[src/rtl/tt_sched_pkg.sv]
// Shared types and pin-field positions for the round-robin path scheduler.
// Imported by the synchronizer and the tile top.
package tt_sched_pkg;

   typedef enum logic [1:0] {
      IDLE  = 2'd0,
      GRANT = 2'd1,
      GAP   = 2'd2
   } state_t;

   localparam int N_REQ = 4;

   localparam int REQ_LSB  = 0;
   localparam int HOLD_LSB = 4;
   localparam int DATA_LSB = 0;

   localparam int PATH_BIT = 4;
   localparam int BUSY_BIT = 5;
   localparam int IDX_LSB  = 6;
   localparam int DONE_LSB = 4;

   localparam logic [7:0] UIO_OE_VAL = 8'hF0;

   function automatic logic [N_REQ-1:0] onehot(input logic [1:0] i);
      logic [N_REQ-1:0] v;
      v = '0;
      v[i] = 1'b1;
      return v;
   endfunction

endpackage

[src/rtl/tt_sync.sv]
// Multi-flop input synchronizer, async active-low reset.
// D stages deep, W bits wide; q is the last stage.
module tt_sync
   import tt_sched_pkg::*;
#(
   parameter int W = 8,
   parameter int D = 2
) (
   input  logic         clk,
   input  logic         rst_n,
   input  logic [W-1:0] d,
   output logic [W-1:0] q
);

   logic [D-1:0][W-1:0] chain;

   always_ff @(posedge clk or negedge rst_n) begin
      if (!rst_n) begin
         chain <= '0;
      end else begin
         chain <= {chain[D-2:0], d};
      end
   end

   assign q = chain[D-1];

endmodule

[src/rtl/tt_um_rr_path_sched.sv]
// Tile top: round-robin scheduler sharing one kept inverter-pair path
// among four requesters with programmable slot length.
module tt_um_rr_path_sched
   import tt_sched_pkg::*;
#(
   parameter int SYNC_STAGES = 2,
   parameter int HOLD_W      = 4
) (
   input  logic       clk,
   input  logic       rst_n,
   input  logic       ena,
   input  logic [7:0] ui_in,
   input  logic [7:0] uio_in,
   output logic [7:0] uo_out,
   output logic [7:0] uio_out,
   output logic [7:0] uio_oe
);

   logic [N_REQ-1:0] req_s;
   logic [N_REQ-1:0] data_s;

   tt_sync #(
      .W (2 * N_REQ),
      .D (SYNC_STAGES)
   ) u_sync (
      .clk   (clk),
      .rst_n (rst_n),
      .d     ({uio_in[DATA_LSB +: N_REQ],
               ui_in[REQ_LSB +: N_REQ]}),
      .q     ({data_s, req_s})
   );

   logic unused;
   assign unused = &{1'b0, ena, uio_in[7:4]};

   // First set bit at or after p, wrapping; bit 2 flags a hit.
   function automatic logic [2:0] rr_pick(
      input logic [N_REQ-1:0] r,
      input logic [1:0]       p
   );
      logic [1:0] j;
      logic [2:0] res;
      res = '0;
      for (int k = N_REQ - 1; k >= 0; k--) begin
         j = p + 2'(k);
         if (r[j]) res = {1'b1, j};
      end
      return res;
   endfunction

   state_t            state, state_n;
   logic [1:0]        ptr, ptr_n;
   logic [1:0]        idx, idx_n;
   logic [HOLD_W-1:0] cnt, cnt_n;
   logic [2:0]        pick;

   logic [N_REQ-1:0]  grant_q, grant_n;
   logic [N_REQ-1:0]  done_q, done_n;
   logic [1:0]        gidx_q, gidx_n;
   logic              busy_q, busy_n;
   logic              path_q, path_n;

   (* keep *) logic inv_a;
   (* keep *) logic inv_b;

   assign pick = rr_pick(req_s, ptr);

   always_ff @(posedge clk or negedge rst_n) begin
      if (!rst_n) begin
         state   <= IDLE;
         ptr     <= '0;
         idx     <= '0;
         cnt     <= '0;
         grant_q <= '0;
         done_q  <= '0;
         gidx_q  <= '0;
         busy_q  <= 1'b0;
         path_q  <= 1'b0;
      end else begin
         state   <= state_n;
         ptr     <= ptr_n;
         idx     <= idx_n;
         cnt     <= cnt_n;
         grant_q <= grant_n;
         done_q  <= done_n;
         gidx_q  <= gidx_n;
         busy_q  <= busy_n;
         path_q  <= path_n;
      end
   end

   always_comb begin
      state_n = state;
      ptr_n   = ptr;
      idx_n   = idx;
      cnt_n   = cnt;
      unique case (state)
         IDLE: begin
            if (pick[2]) begin
               idx_n   = pick[1:0];
               cnt_n   = ui_in[HOLD_LSB +: HOLD_W];
               state_n = GRANT;
            end
         end
         GRANT: begin
            if (!req_s[idx] || cnt == '0) begin
               state_n = GAP;
            end else begin
               cnt_n = cnt - 1'b1;
            end
         end
         GAP: begin
            ptr_n   = idx + 2'd1;
            state_n = IDLE;
         end
         default: state_n = IDLE;
      endcase
   end

   // The shared path: data of the upcoming grantee through two inverters.
   assign inv_a = ~data_s[idx_n];
   assign inv_b = ~inv_a;

   // Outputs register the upcoming state so they align with it.
   always_comb begin
      grant_n = '0;
      done_n  = '0;
      gidx_n  = '0;
      path_n  = 1'b0;
      busy_n  = (state_n != IDLE);
      unique case (1'b1)
         (state_n == GRANT): begin
            grant_n = onehot(idx_n);
            gidx_n  = idx_n;
            path_n  = inv_b;
         end
         (state_n == GAP): begin
            done_n = onehot(idx_n);
         end
         default: ;
      endcase
   end

   always_comb begin
      uo_out = '0;
      uo_out[N_REQ-1:0]     = grant_q;
      uo_out[PATH_BIT]      = path_q;
      uo_out[BUSY_BIT]      = busy_q;
      uo_out[IDX_LSB +: 2]  = gidx_q;
      uio_out = '0;
      uio_out[DONE_LSB +: N_REQ] = done_q;
   end

   assign uio_oe = UIO_OE_VAL;

endmodule
[config.mk]
export PLATFORM = asap7
export DESIGN_NAME = tt_um_rr_path_sched
export DESIGN_NICKNAME = d
export VERILOG_FILES = /design/src/rtl/tt_sched_pkg.sv /design/src/rtl/tt_sync.sv /design/src/rtl/tt_um_rr_path_sched.sv
export SDC_FILE = /design/constraint.sdc
export NUM_CORES = 1
export LEC_CHECK = 0
export BUFFER_PORTS_ARGS = -buffer_cell BUFx2_ASAP7_75t_R
export CAP_MARGIN = 20
export CORE_ASPECT_RATIO = 0.5
export CORE_MARGIN = 1.2
export CORE_UTILIZATION = 55
export CORNER = WC
export CTS_CLUSTER_DIAMETER = 30
export DETAILED_ROUTE_END_ITERATION = 8
export PLACE_DENSITY = 0.88
export SLEW_MARGIN = 20
export SYNTH_ARGS = -nofsm -noshare
export SYNTH_HDL_FRONTEND = slang
export SYNTH_HIERARCHICAL = 1
export SYNTH_MINIMUM_KEEP_SIZE = 0
export SYNTH_SLANG_ARGS = --single-unit
[constraint.sdc]
# times in ps, capacitances in fF
create_clock -name clk -period 1370 [get_ports clk]
set_clock_uncertainty 20 [all_clocks]
set_input_delay 274 -clock clk [delete_from_list [all_inputs] [get_ports clk]]
set_output_delay 274 -clock clk [all_outputs]
set_load 10 [all_outputs]
## Yosys cells after proc, flatten, opt, wreduce, memory -nomap -nowiden

Index checks and enable logic that the tools add are counted.

- Register bits: 38
- Logic and storage cells: 68

- $add $sub $neg: 5
- Order comparisons: 7
- Equality and inequality tests: 6
- Muxes and demuxes: 30
- Bitwise logic cells: 1
- Reduce and logical (&&, ||, !) cells: 8

Operator list:

| cell | number |
|---|---|
| less-than comparator 2 x 3 -> 1 bit, second input constant | 6 |
| 2-to-1 mux 4 bit | 4 |
| binary-select mux 1 bit (select 2 bit) | 6 |
| 2-to-1 mux 3 bit | 4 |
| 2-to-1 mux 2 bit | 5 |
| 2-to-1 mux 1 bit | 8 |
| case mux 4 bit (2 select lines) | 1 |
| adder 2 x 1 -> 2 bit, second input constant | 2 |
| adder 2 bit, second input constant | 2 |
| == test 2 x 1 -> 1 bit, second input constant | 2 |
| == test 2 bit, second input constant | 2 |
| logical NOT 4 bit | 1 |
| inequality test 2 bit, second input constant | 2 |
| case mux 2 bit (2 select lines) | 1 |
| nonzero test 2 bit | 2 |
| subtractor 4 x 1 -> 4 bit, second input constant | 1 |
| AND reduction 3 bit | 1 |
| demux 1 bit (select 2 bit) | 1 |
| greater-or-equal comparator 2 x 1 -> 1 bit, second input constant | 1 |
| logical NOT 2 bit | 1 |
| logical AND 1 bit | 1 |
| logical NOT 1 bit | 1 |
| logical OR 1 bit | 1 |
| NOT 1 bit | 1 |

## Logic depth before layout (Yosys ltp)

Gate-level depths: netlist of the first run.

- Depth in word-level cells: 14
- Mapped depth: 11
- Gate-level depth less buffers: 9

## By module

Netlist of the first run, hierarchy kept.

Modules (own cells, without submodules):

| module | times used | cells an instance | area each (um^2) | sequential area each (um^2) |
|---|---|---|---|---|
| tt_um_rr_path_sched | 1 | 133 | 18.035 | 8.340 |
| tt_sync | 1 | 41 | 7.859 | 6.065 |

## Worst setup path before layout of the first run

Ideal clock, no wire load.

- Kind: register -> register
- From: register u_sync.chain, in the netlist u_sync/q[0]
- To: register path_q
- Setup time: 10.6 ps
- Data arrival time: 491.6 ps
- Required time: 1339.4 ps
- Setup slack: 847.8 ps
- Cell stages (with the launch flop): 11
- Path through: DFFASRHQNx1 > INVx3 > BUFx2 > OR4x1 > NAND3x2 > OR2x6 > AND2x4 > INVx5 > AO221x1 > OA211x2 > BUFx6f

- Word-level cells in the longest chain between the ends: 11
- Elaborated cells on any way between the ends: 25

RTL lines:

| element | line | source |
|---|---|---|
| from (decl) | tt_sync.sv:15 | `logic [D-1:0][W-1:0] chain;` |
| from (signal assigned) | tt_sync.sv:21 | `chain <= {chain[D-2:0], d};` |
| binary-select mux 1 bit (select 2 bit) | tt_um_rr_path_sched.sv:46 | `if (r[j]) res = {1'b1, j};` |
| 2-to-1 mux 1 bit (not written as such) | tt_um_rr_path_sched.sv:46 |  |
| 2-to-1 mux 3 bit (3 in a row) | tt_um_rr_path_sched.sv:46 |  |
| 2-to-1 mux 3 bit (*) | tt_um_rr_path_sched.sv:46 |  |
| 2-to-1 mux 2 bit (*) | tt_um_rr_path_sched.sv:99 | `if (pick[2]) begin` |
| 2-to-1 mux 2 bit (*) | tt_um_rr_path_sched.sv:97 | `unique case (state)` |
| net idx_n[0] | tt_um_rr_path_sched.sv:53 | `logic [1:0] idx, idx_n;` |
| binary-select mux 1 bit (select 2 bit) (*) | tt_um_rr_path_sched.sv:121 | `assign inv_a = ~data_s[idx_n];` |
| 2-to-1 mux 1 bit (not written as such) (*) | tt_um_rr_path_sched.sv:121 |  |
| 2-to-1 mux 1 bit (*) | tt_um_rr_path_sched.sv:131 | `unique case (1'b1)` |
| net path_n | tt_um_rr_path_sched.sv:61 | `logic path_q, path_n;` |
| to (signal assigned) | tt_um_rr_path_sched.sv:88 | `path_q <= path_n;` |
| to (decl) | tt_um_rr_path_sched.sv:61 |  |

Mark *: on every way through the listed nets, which the timed path passes. The rest lies on a longest branch. The select of a mux whose other input is x is not followed.
A chain may end at the register's enable or synchronous reset.

## Worst setup path in the final report of the first run

- From: register done_q[1]
- To: output uio_out[5]

RTL lines:

| element | line | source |
|---|---|---|
| from (decl) | tt_um_rr_path_sched.sv:58 | `logic [N_REQ-1:0] done_q, done_n;` |
| from (signal assigned) | tt_um_rr_path_sched.sv:85 | `done_q <= done_n;` |
| to (decl) | tt_um_rr_path_sched.sv:15 | `output logic [7:0] uio_out,` |

No word-level cell between the ends.

==> flow_metrics.py, run 1 <==
metrics = {
    "sta": {
        "finalWorstSetupSlack_ps": 823,
        "rsz0062_at_grt": "no",
        "finalHoldWorstSlack_ps": 47.3,
        "min_period_over_period_pct": 39.9,
        "relSlewSlack_pct": 48.8,
        "min_period_ps": 547,
        "worstMarginPinSlew_ps": 164,
        "setup_viol": 0,
        "fmax_mhz": 1830,
        "finalHoldViolations": 0,
        "setup-tns-final_ps": 0,
        "final_max_slew_viol_count": 0,
    },
    "critical_path": {
        "crit_end": "uio_out[5]",
        "cp_max_fo": 1,
        "r2r.worst_path.cells": 6,
        "critical_path_required_ps": 1076,
        "critPathLaunchType": "flip-flop",
        "arrival_ps": 253,
        "r2r_end": "cnt[0]$_DFFE_PN0P_",
        "crit_path_start": "done_q[1]$_DFF_PN0_",
        "r2r_slack_ps": 870,
        "timing.rr.start": "state[0]$_DFF_PN0_",
        "cp_slowest_stage_delay_ps": 97,
        "path_buf_inv": 2,
        "cpLargestDelayFamily": "flip-flops",
        "cp_slowest_cell": "DFFASRHQNx1",
        "crit_path_cell_trace": "INVx1 -> BUFx2",
        "endpoint_kind": "output pin",
        "crit_type": "reg2out",
        "path_depth": 2,
    },
    "detailed_routing": {
        "via_per_inst": 5.46,
        "firstDrtPassIters": 2,
        "via_count": 1430,
        "wl_per_cell_um": 1.26,
        "routed_wl_um": 331,
        "drt-initial-drc-count": 35,
        "ant_nets": 0,
        "drc": 0,
    },
    "layout": {
        "final_layout_size_suffix_gt1_share_pct": 30.7,
        "fin_util_pct": 67.3,
        "nNetsFinal": 246,
        "antenna_cells": 0,
        "area_growth_pct": 15.6,
    },
    "power_and_ir_drop": {
        "p_leak_nw": 243,
        "total_power_w": 0.000107,
        "peakVddDrop_mv": 1.63,
        "power_density_nw_per_um2": 3600,
    },
    "floorplanning": {
        "die_h_um": 7.23,
        "coreArea_um2": 44.1,
        "die-width_um": 12.1,
        "initial_core_util_pct": 58.2,
        "row_count": 17,
        "dieArea_um2": 87.2,
        "ios": 43,
    },
    "clock_tree": {
        "cts.clk_slew.worst_paths_ps": 56,
        "insertion_delay_ps": 80,
        "cts_buffers": 5,
        "postCtsSetupRepairBufs": 0,
        "cts_tree": "built",
        "htree_levels": 2,
        "clockRootBuffer": "BUFx2",
        "clockBufferDepth": 2,
        "cts_hold_buf": 0,
        "cts_resized": 0,
        "cts_sinks": 38,
    },
    "placement": {
        "dp_hpwl_um": 263,
        "gp_congestion": 0.561,
        "port_buffers": 25,
        "pre_cts_slack_ps": 880,
    },
    "flow_run": {
        "maxCapViolCount": 0,
    },
    "logic_synthesis": {
        "avgSynthCellArea_um2": 0.149,
        "yosysWarningCount": 33,
        "syn_area_um2": 25.7,
        "synth_cells": 172,
    },
    "status": {
        "status": "completed",
    },
    "global_routing": {
        "grt_max_degree": 39,
        "grt_pass1_wl_um": 597,
        "grt_pass1_vias": 1409,
        "grt-ovfl-total": 0,
        "track_usage_pct": 5.32,
    },
    "hold_path": {
        "min_path_type": "reg2reg",
    },
}
-- area by class of cell --
class,instances,area [um^2]
repair buffers,27,2.23
inverters,41,2.32
tie cells,50,2.19
well taps,34,0.991
clock buffers,6,0.539
flip-flops and latches,38,14.4
fillers,248,14.4
clock inverters,2,0.146
multi-input cells,64,6.85
-- how the worst min path moves through the flow --
stage | start | end | slack [ps] | depth (start not counted)
final | u_sync/chain[4]$_DFF_PN0_ | u_sync/q[4]$_DFF_PN0_ | 47 | 1
after global routing | u_sync/chain[6]$_DFF_PN0_ | u_sync/q[6]$_DFF_PN0_ | 49 | 1
after CTS | u_sync/chain[6]$_DFF_PN0_ | u_sync/q[6]$_DFF_PN0_ | 48 | 1
after detailed placement | u_sync/chain[3]$_DFF_PN0_ | u_sync/q[3]$_DFF_PN0_ | 55 | 1
after global placement | u_sync/chain[0]$_DFF_PN0_ | u_sync/q[0]$_DFF_PN0_ | 54 | 1
after floorplan | u_sync/chain[0]$_DFF_PN0_ | u_sync/q[0]$_DFF_PN0_ | 54 | 1
-- through the flow --
| step | instance area, um^2 | cells |
|---|---|---|
| 2_1_floorplan | 27.7 | 219 |
| 3_3_place_gp | 28.6 | 252 |
| 3_5_place_dp | 28.6 | 252 |
| 4_1_cts | 29.3 | 260 |
| 5_1_grt | 29.7 | 262 |
| 6_report | 29.7 | 262 |
-- metal layers --
layer | vias to the layer above | GRT usage (%) | wire length [um]
M3 | 88 | 10.3 | 152
M4 | 11 | 2.50 | 39
M6 | 0 | 0 | 0
M1 | 564 | - | -
M7 | - | 0 | 0
M2 | 767 | 11.1 | 128
M5 | 0 | 2.37 | 11
-- flip-flops by register name, summed over array words and instances (netlist names) --
signal        cells
state             2
path_q            1
busy_q            1
grant_q           4
u_sync/q          8
ptr               2
done_q            4
u_sync/chain      8
gidx_q            2
cnt               4
idx               2
-- cells in the final DEF (no fill, tap or decap), types with 2 or more instances in the layout --
cell type and count:
OR4x1 2, TIEHIx1 42, NAND2x1 7, TIELOx1 8
NOR2x1 2, INVx1 24, BUFx10 2, OA21x2 2
OAI21x1 4, OR3x1 2, AND2x2 8, AO221x1 2
OA211x2 3, AND3x1 15, BUFx2 30, AO22x1 4
AO21x1 6, DFFASRHQNx1 38, INVx3 18
-- power breakdown --
| part | leakage [nW] | internal [W] | total [W] | switching [W] |
|---|---|---|---|---|
| clock | 10.1 | 0.00000534 | 0.0000135 | 0.00000815 |
| combinational | 143 | 0.0000212 | 0.0000545 | 0.0000331 |
| sequential | 89.2 | 0.0000323 | 0.0000388 | 0.00000635 |
Power figures use the tool's default switching activity.
==> run 2: changes to the inputs <==
--- a/config.mk
+++ b/config.mk
@@ -9,11 +9,11 @@
 export CAP_MARGIN = 20
 export CORE_ASPECT_RATIO = 0.5
 export CORE_MARGIN = 1.2
-export CORE_UTILIZATION = 55
+export CORE_UTILIZATION = 49
 export CORNER = WC
 export CTS_CLUSTER_DIAMETER = 30
 export DETAILED_ROUTE_END_ITERATION = 8
-export PLACE_DENSITY = 0.88
+export PLACE_DENSITY = 0.84
 export SLEW_MARGIN = 20
 export SYNTH_ARGS = -nofsm -noshare
 export SYNTH_HDL_FRONTEND = slang
==> constraint.sdc (replaced) <==
# times in ps, capacitances in fF
create_clock -name clk -period 441 [get_ports clk]
set_clock_uncertainty 20 [all_clocks]
set_input_delay 88.2 -clock clk [delete_from_list [all_inputs] [get_ports clk]]
set_output_delay 88.2 -clock clk [all_outputs]
set_load 10 [all_outputs]
==> run 2 against run 1 <==
  * The run now ends with setup timing unresolved
  * Flip-flop and latch count unchanged
  * Design area up 9.5%
  * Worst hold slack worse by 40 ps
  * Die area up 8.9%
  * Clock-buffer cell count grew 1
  * Global-route usage shrank 0.38 points
  * Sequential share of layout area shrank 4.2 points
  * Largest power group unchanged
==> flow_metrics.py, run 2 (synthesis gave the netlist of run 1 again) <==
metrics = {
    "critical_path": {
        "crit_type": "reg2reg",
        "r2r_end": "path_q$_DFF_PN0_",
        "cp_max_fo": 4,
        "r2r.worst_path.cells": 8,
        "endpoint_kind": "flip-flop",
        "r2r_slack_ps": -4,
        "critical_path_required_ps": 472,
        "timing.rr.start": "ptr[1]$_DFFE_PN0P_",
        "critPathLaunchType": "flip-flop",
        "arrival_ps": 475,
    },
    "clock_tree": {
        "cts_sinks": 38,
        "htree_levels": 2,
        "clockBufferDepth": 2,
        "cts_tree": "built",
        "cts_buffers": 5,
        "cts.clk_slew.worst_paths_ps": 52,
        "clockRootBuffer": "BUFx2",
        "insertion_delay_ps": 77,
    },
    "layout": {
        "final_layout_size_suffix_gt1_share_pct": 40.0,
        "layout_common_cells": "BUFx2, TIEHIx1, DFFASRHQNx1",
        "area_growth_pct": 26.5,
        "antenna_cells": 0,
        "fin_util_pct": 65.8,
        "multi_input_area_um2": 6.97,
        "nNetsFinal": 279,
        "fillers": 255,
        "layout_commonest_cell": "BUFx2",
        "register_area_um2": 14.4,
    },
    "detailed_routing": {
        "ant_nets": 0,
        "drc": 0,
        "via_count": 1505,
        "routed_wl_um": 365,
        "wl_per_cell_um": 1.23,
        "firstDrtPassIters": 3,
        "drt-initial-drc-count": 21,
        "via_per_inst": 5.08,
    },
    "sta": {
        "relSlewSlack_pct": 68.4,
        "final_max_slew_viol_count": 0,
        "worstMarginPinSlew_ps": 101,
        "rsz0062_at_grt": "yes",
        "min_period_over_period_pct": 101,
        "fmax_mhz": 2250,
        "finalHoldViolations": 0,
        "setup_viol": 1,
        "min_period_ps": 445,
        "finalWorstSetupSlack_ps": -3.99,
    },
    "floorplanning": {
        "die_h_um": 7.52,
        "ios": 43,
        "coreArea_um2": 49.3,
        "die-width_um": 12.6,
        "initial_core_util_pct": 52.0,
        "dieArea_um2": 95.0,
        "row_count": 18,
    },
    "placement": {
        "port_buffers": 25,
        "pre_cts_slack_ps": -0.347,
        "dp_hpwl_um": 280,
        "gp_congestion": 0.573,
    },
    "hold_path": {
        "min_path_type": "in2async",
    },
    "global_routing": {
        "track_usage_pct": 4.94,
        "grt_pass1_wl_um": 615,
        "grt_max_degree": 39,
        "grt_pass1_vias": 1512,
        "grt-ovfl-total": 0,
    },
    "flow_run": {
        "maxCapViolCount": 0,
    },
    "status": {
        "status": "finished, violations left",
        "violations": "setup timing",
    },
    "power_and_ir_drop": {
        "peakVddDrop_mv": 5.69,
        "power_density_nw_per_um2": 11400,
        "p_leak_nw": 286,
    },
}
## run 2: cell count changes in the layout (fill, tap and decap cells not counted), sizes merged
cell,change
BUF,+34
INV,-2
## run 2: worst max path at each step
stage,start,to,cells after the start
after floorplan,u_sync/q[1]$_DFF_PN0_,path_q$_DFF_PN0_,10
after global placement,u_sync/q[1]$_DFF_PN0_,path_q$_DFF_PN0_,8
after detailed placement,u_sync/q[1]$_DFF_PN0_,path_q$_DFF_PN0_,8
after CTS,u_sync/q[0]$_DFF_PN0_,path_q$_DFF_PN0_,9
after global routing,ptr[1]$_DFFE_PN0P_,path_q$_DFF_PN0_,8
final,ptr[1]$_DFFE_PN0P_,path_q$_DFF_PN0_,8
## run 2: area by class of cell
type / instances / area share [%]
clock buffers: 7 / 2.38
inverters: 41 / 7.18
multi-input cells: 64 / 21.5
flip-flops and latches: 38 / 44.3
well taps: 36 / 3.23
tie cells: 50 / 6.73
repair buffers: 60 / 14.7
## run 2: timing repair
action                     in CTS  in global routing
pin swaps                       3                  7
hold buffers                    8                  1
hold endpoints to repair        8                 10
setup endpoints to repair       4                 13
resized for setup               2                  6
setup buffers                   2                  5
## run 2: report_power, final
| group | internal (W) | total [W] | switching [W] |
|---|---|---|---|
| Combinational | 0.0000900 | 0.000206 | 0.000116 |
| Sequential | 0.000100 | 0.000115 | 0.0000148 |
| Clock | 0.0000239 | 0.0000482 | 0.0000242 |
## run 2: metal layers
layer,track usage (%),routed length [um]
M4,2.30,29
M3,9.53,171
M7,0,0
M5,2.16,17
M2,10.3,147
M6,0,0
## run 2: critical path: stages (launching register included)
cell	delay (ps)
DFFASRHQNx1	113
BUFx3	44
AND3x1	26
AO221x1	49
OR2x6	42
AND2x4	33
INVx5	12
AO221x1	38
OA211x2	40
## run 2: through the flow
stage | total power [W] | TNS (ps) | hold slack, ps | cells | cell area (um^2)
6_report | 0.000370 | -3.99 | 6.85 | 296 | 32.5
5_1_grt | 0.000384 | -104 | -0.816 | 296 | 32.5
4_1_cts | 0.000360 | -3.53 | 5.45 | 288 | 31.5
3_5_place_dp | 0.000308 | -0.347 | 54.8 | 271 | 29.9
3_3_place_gp | 0.000305 | 0 | 54.4 | 271 | 29.9
2_1_floorplan | 0.000278 | -80.8 | 40.0 | 219 | 27.8
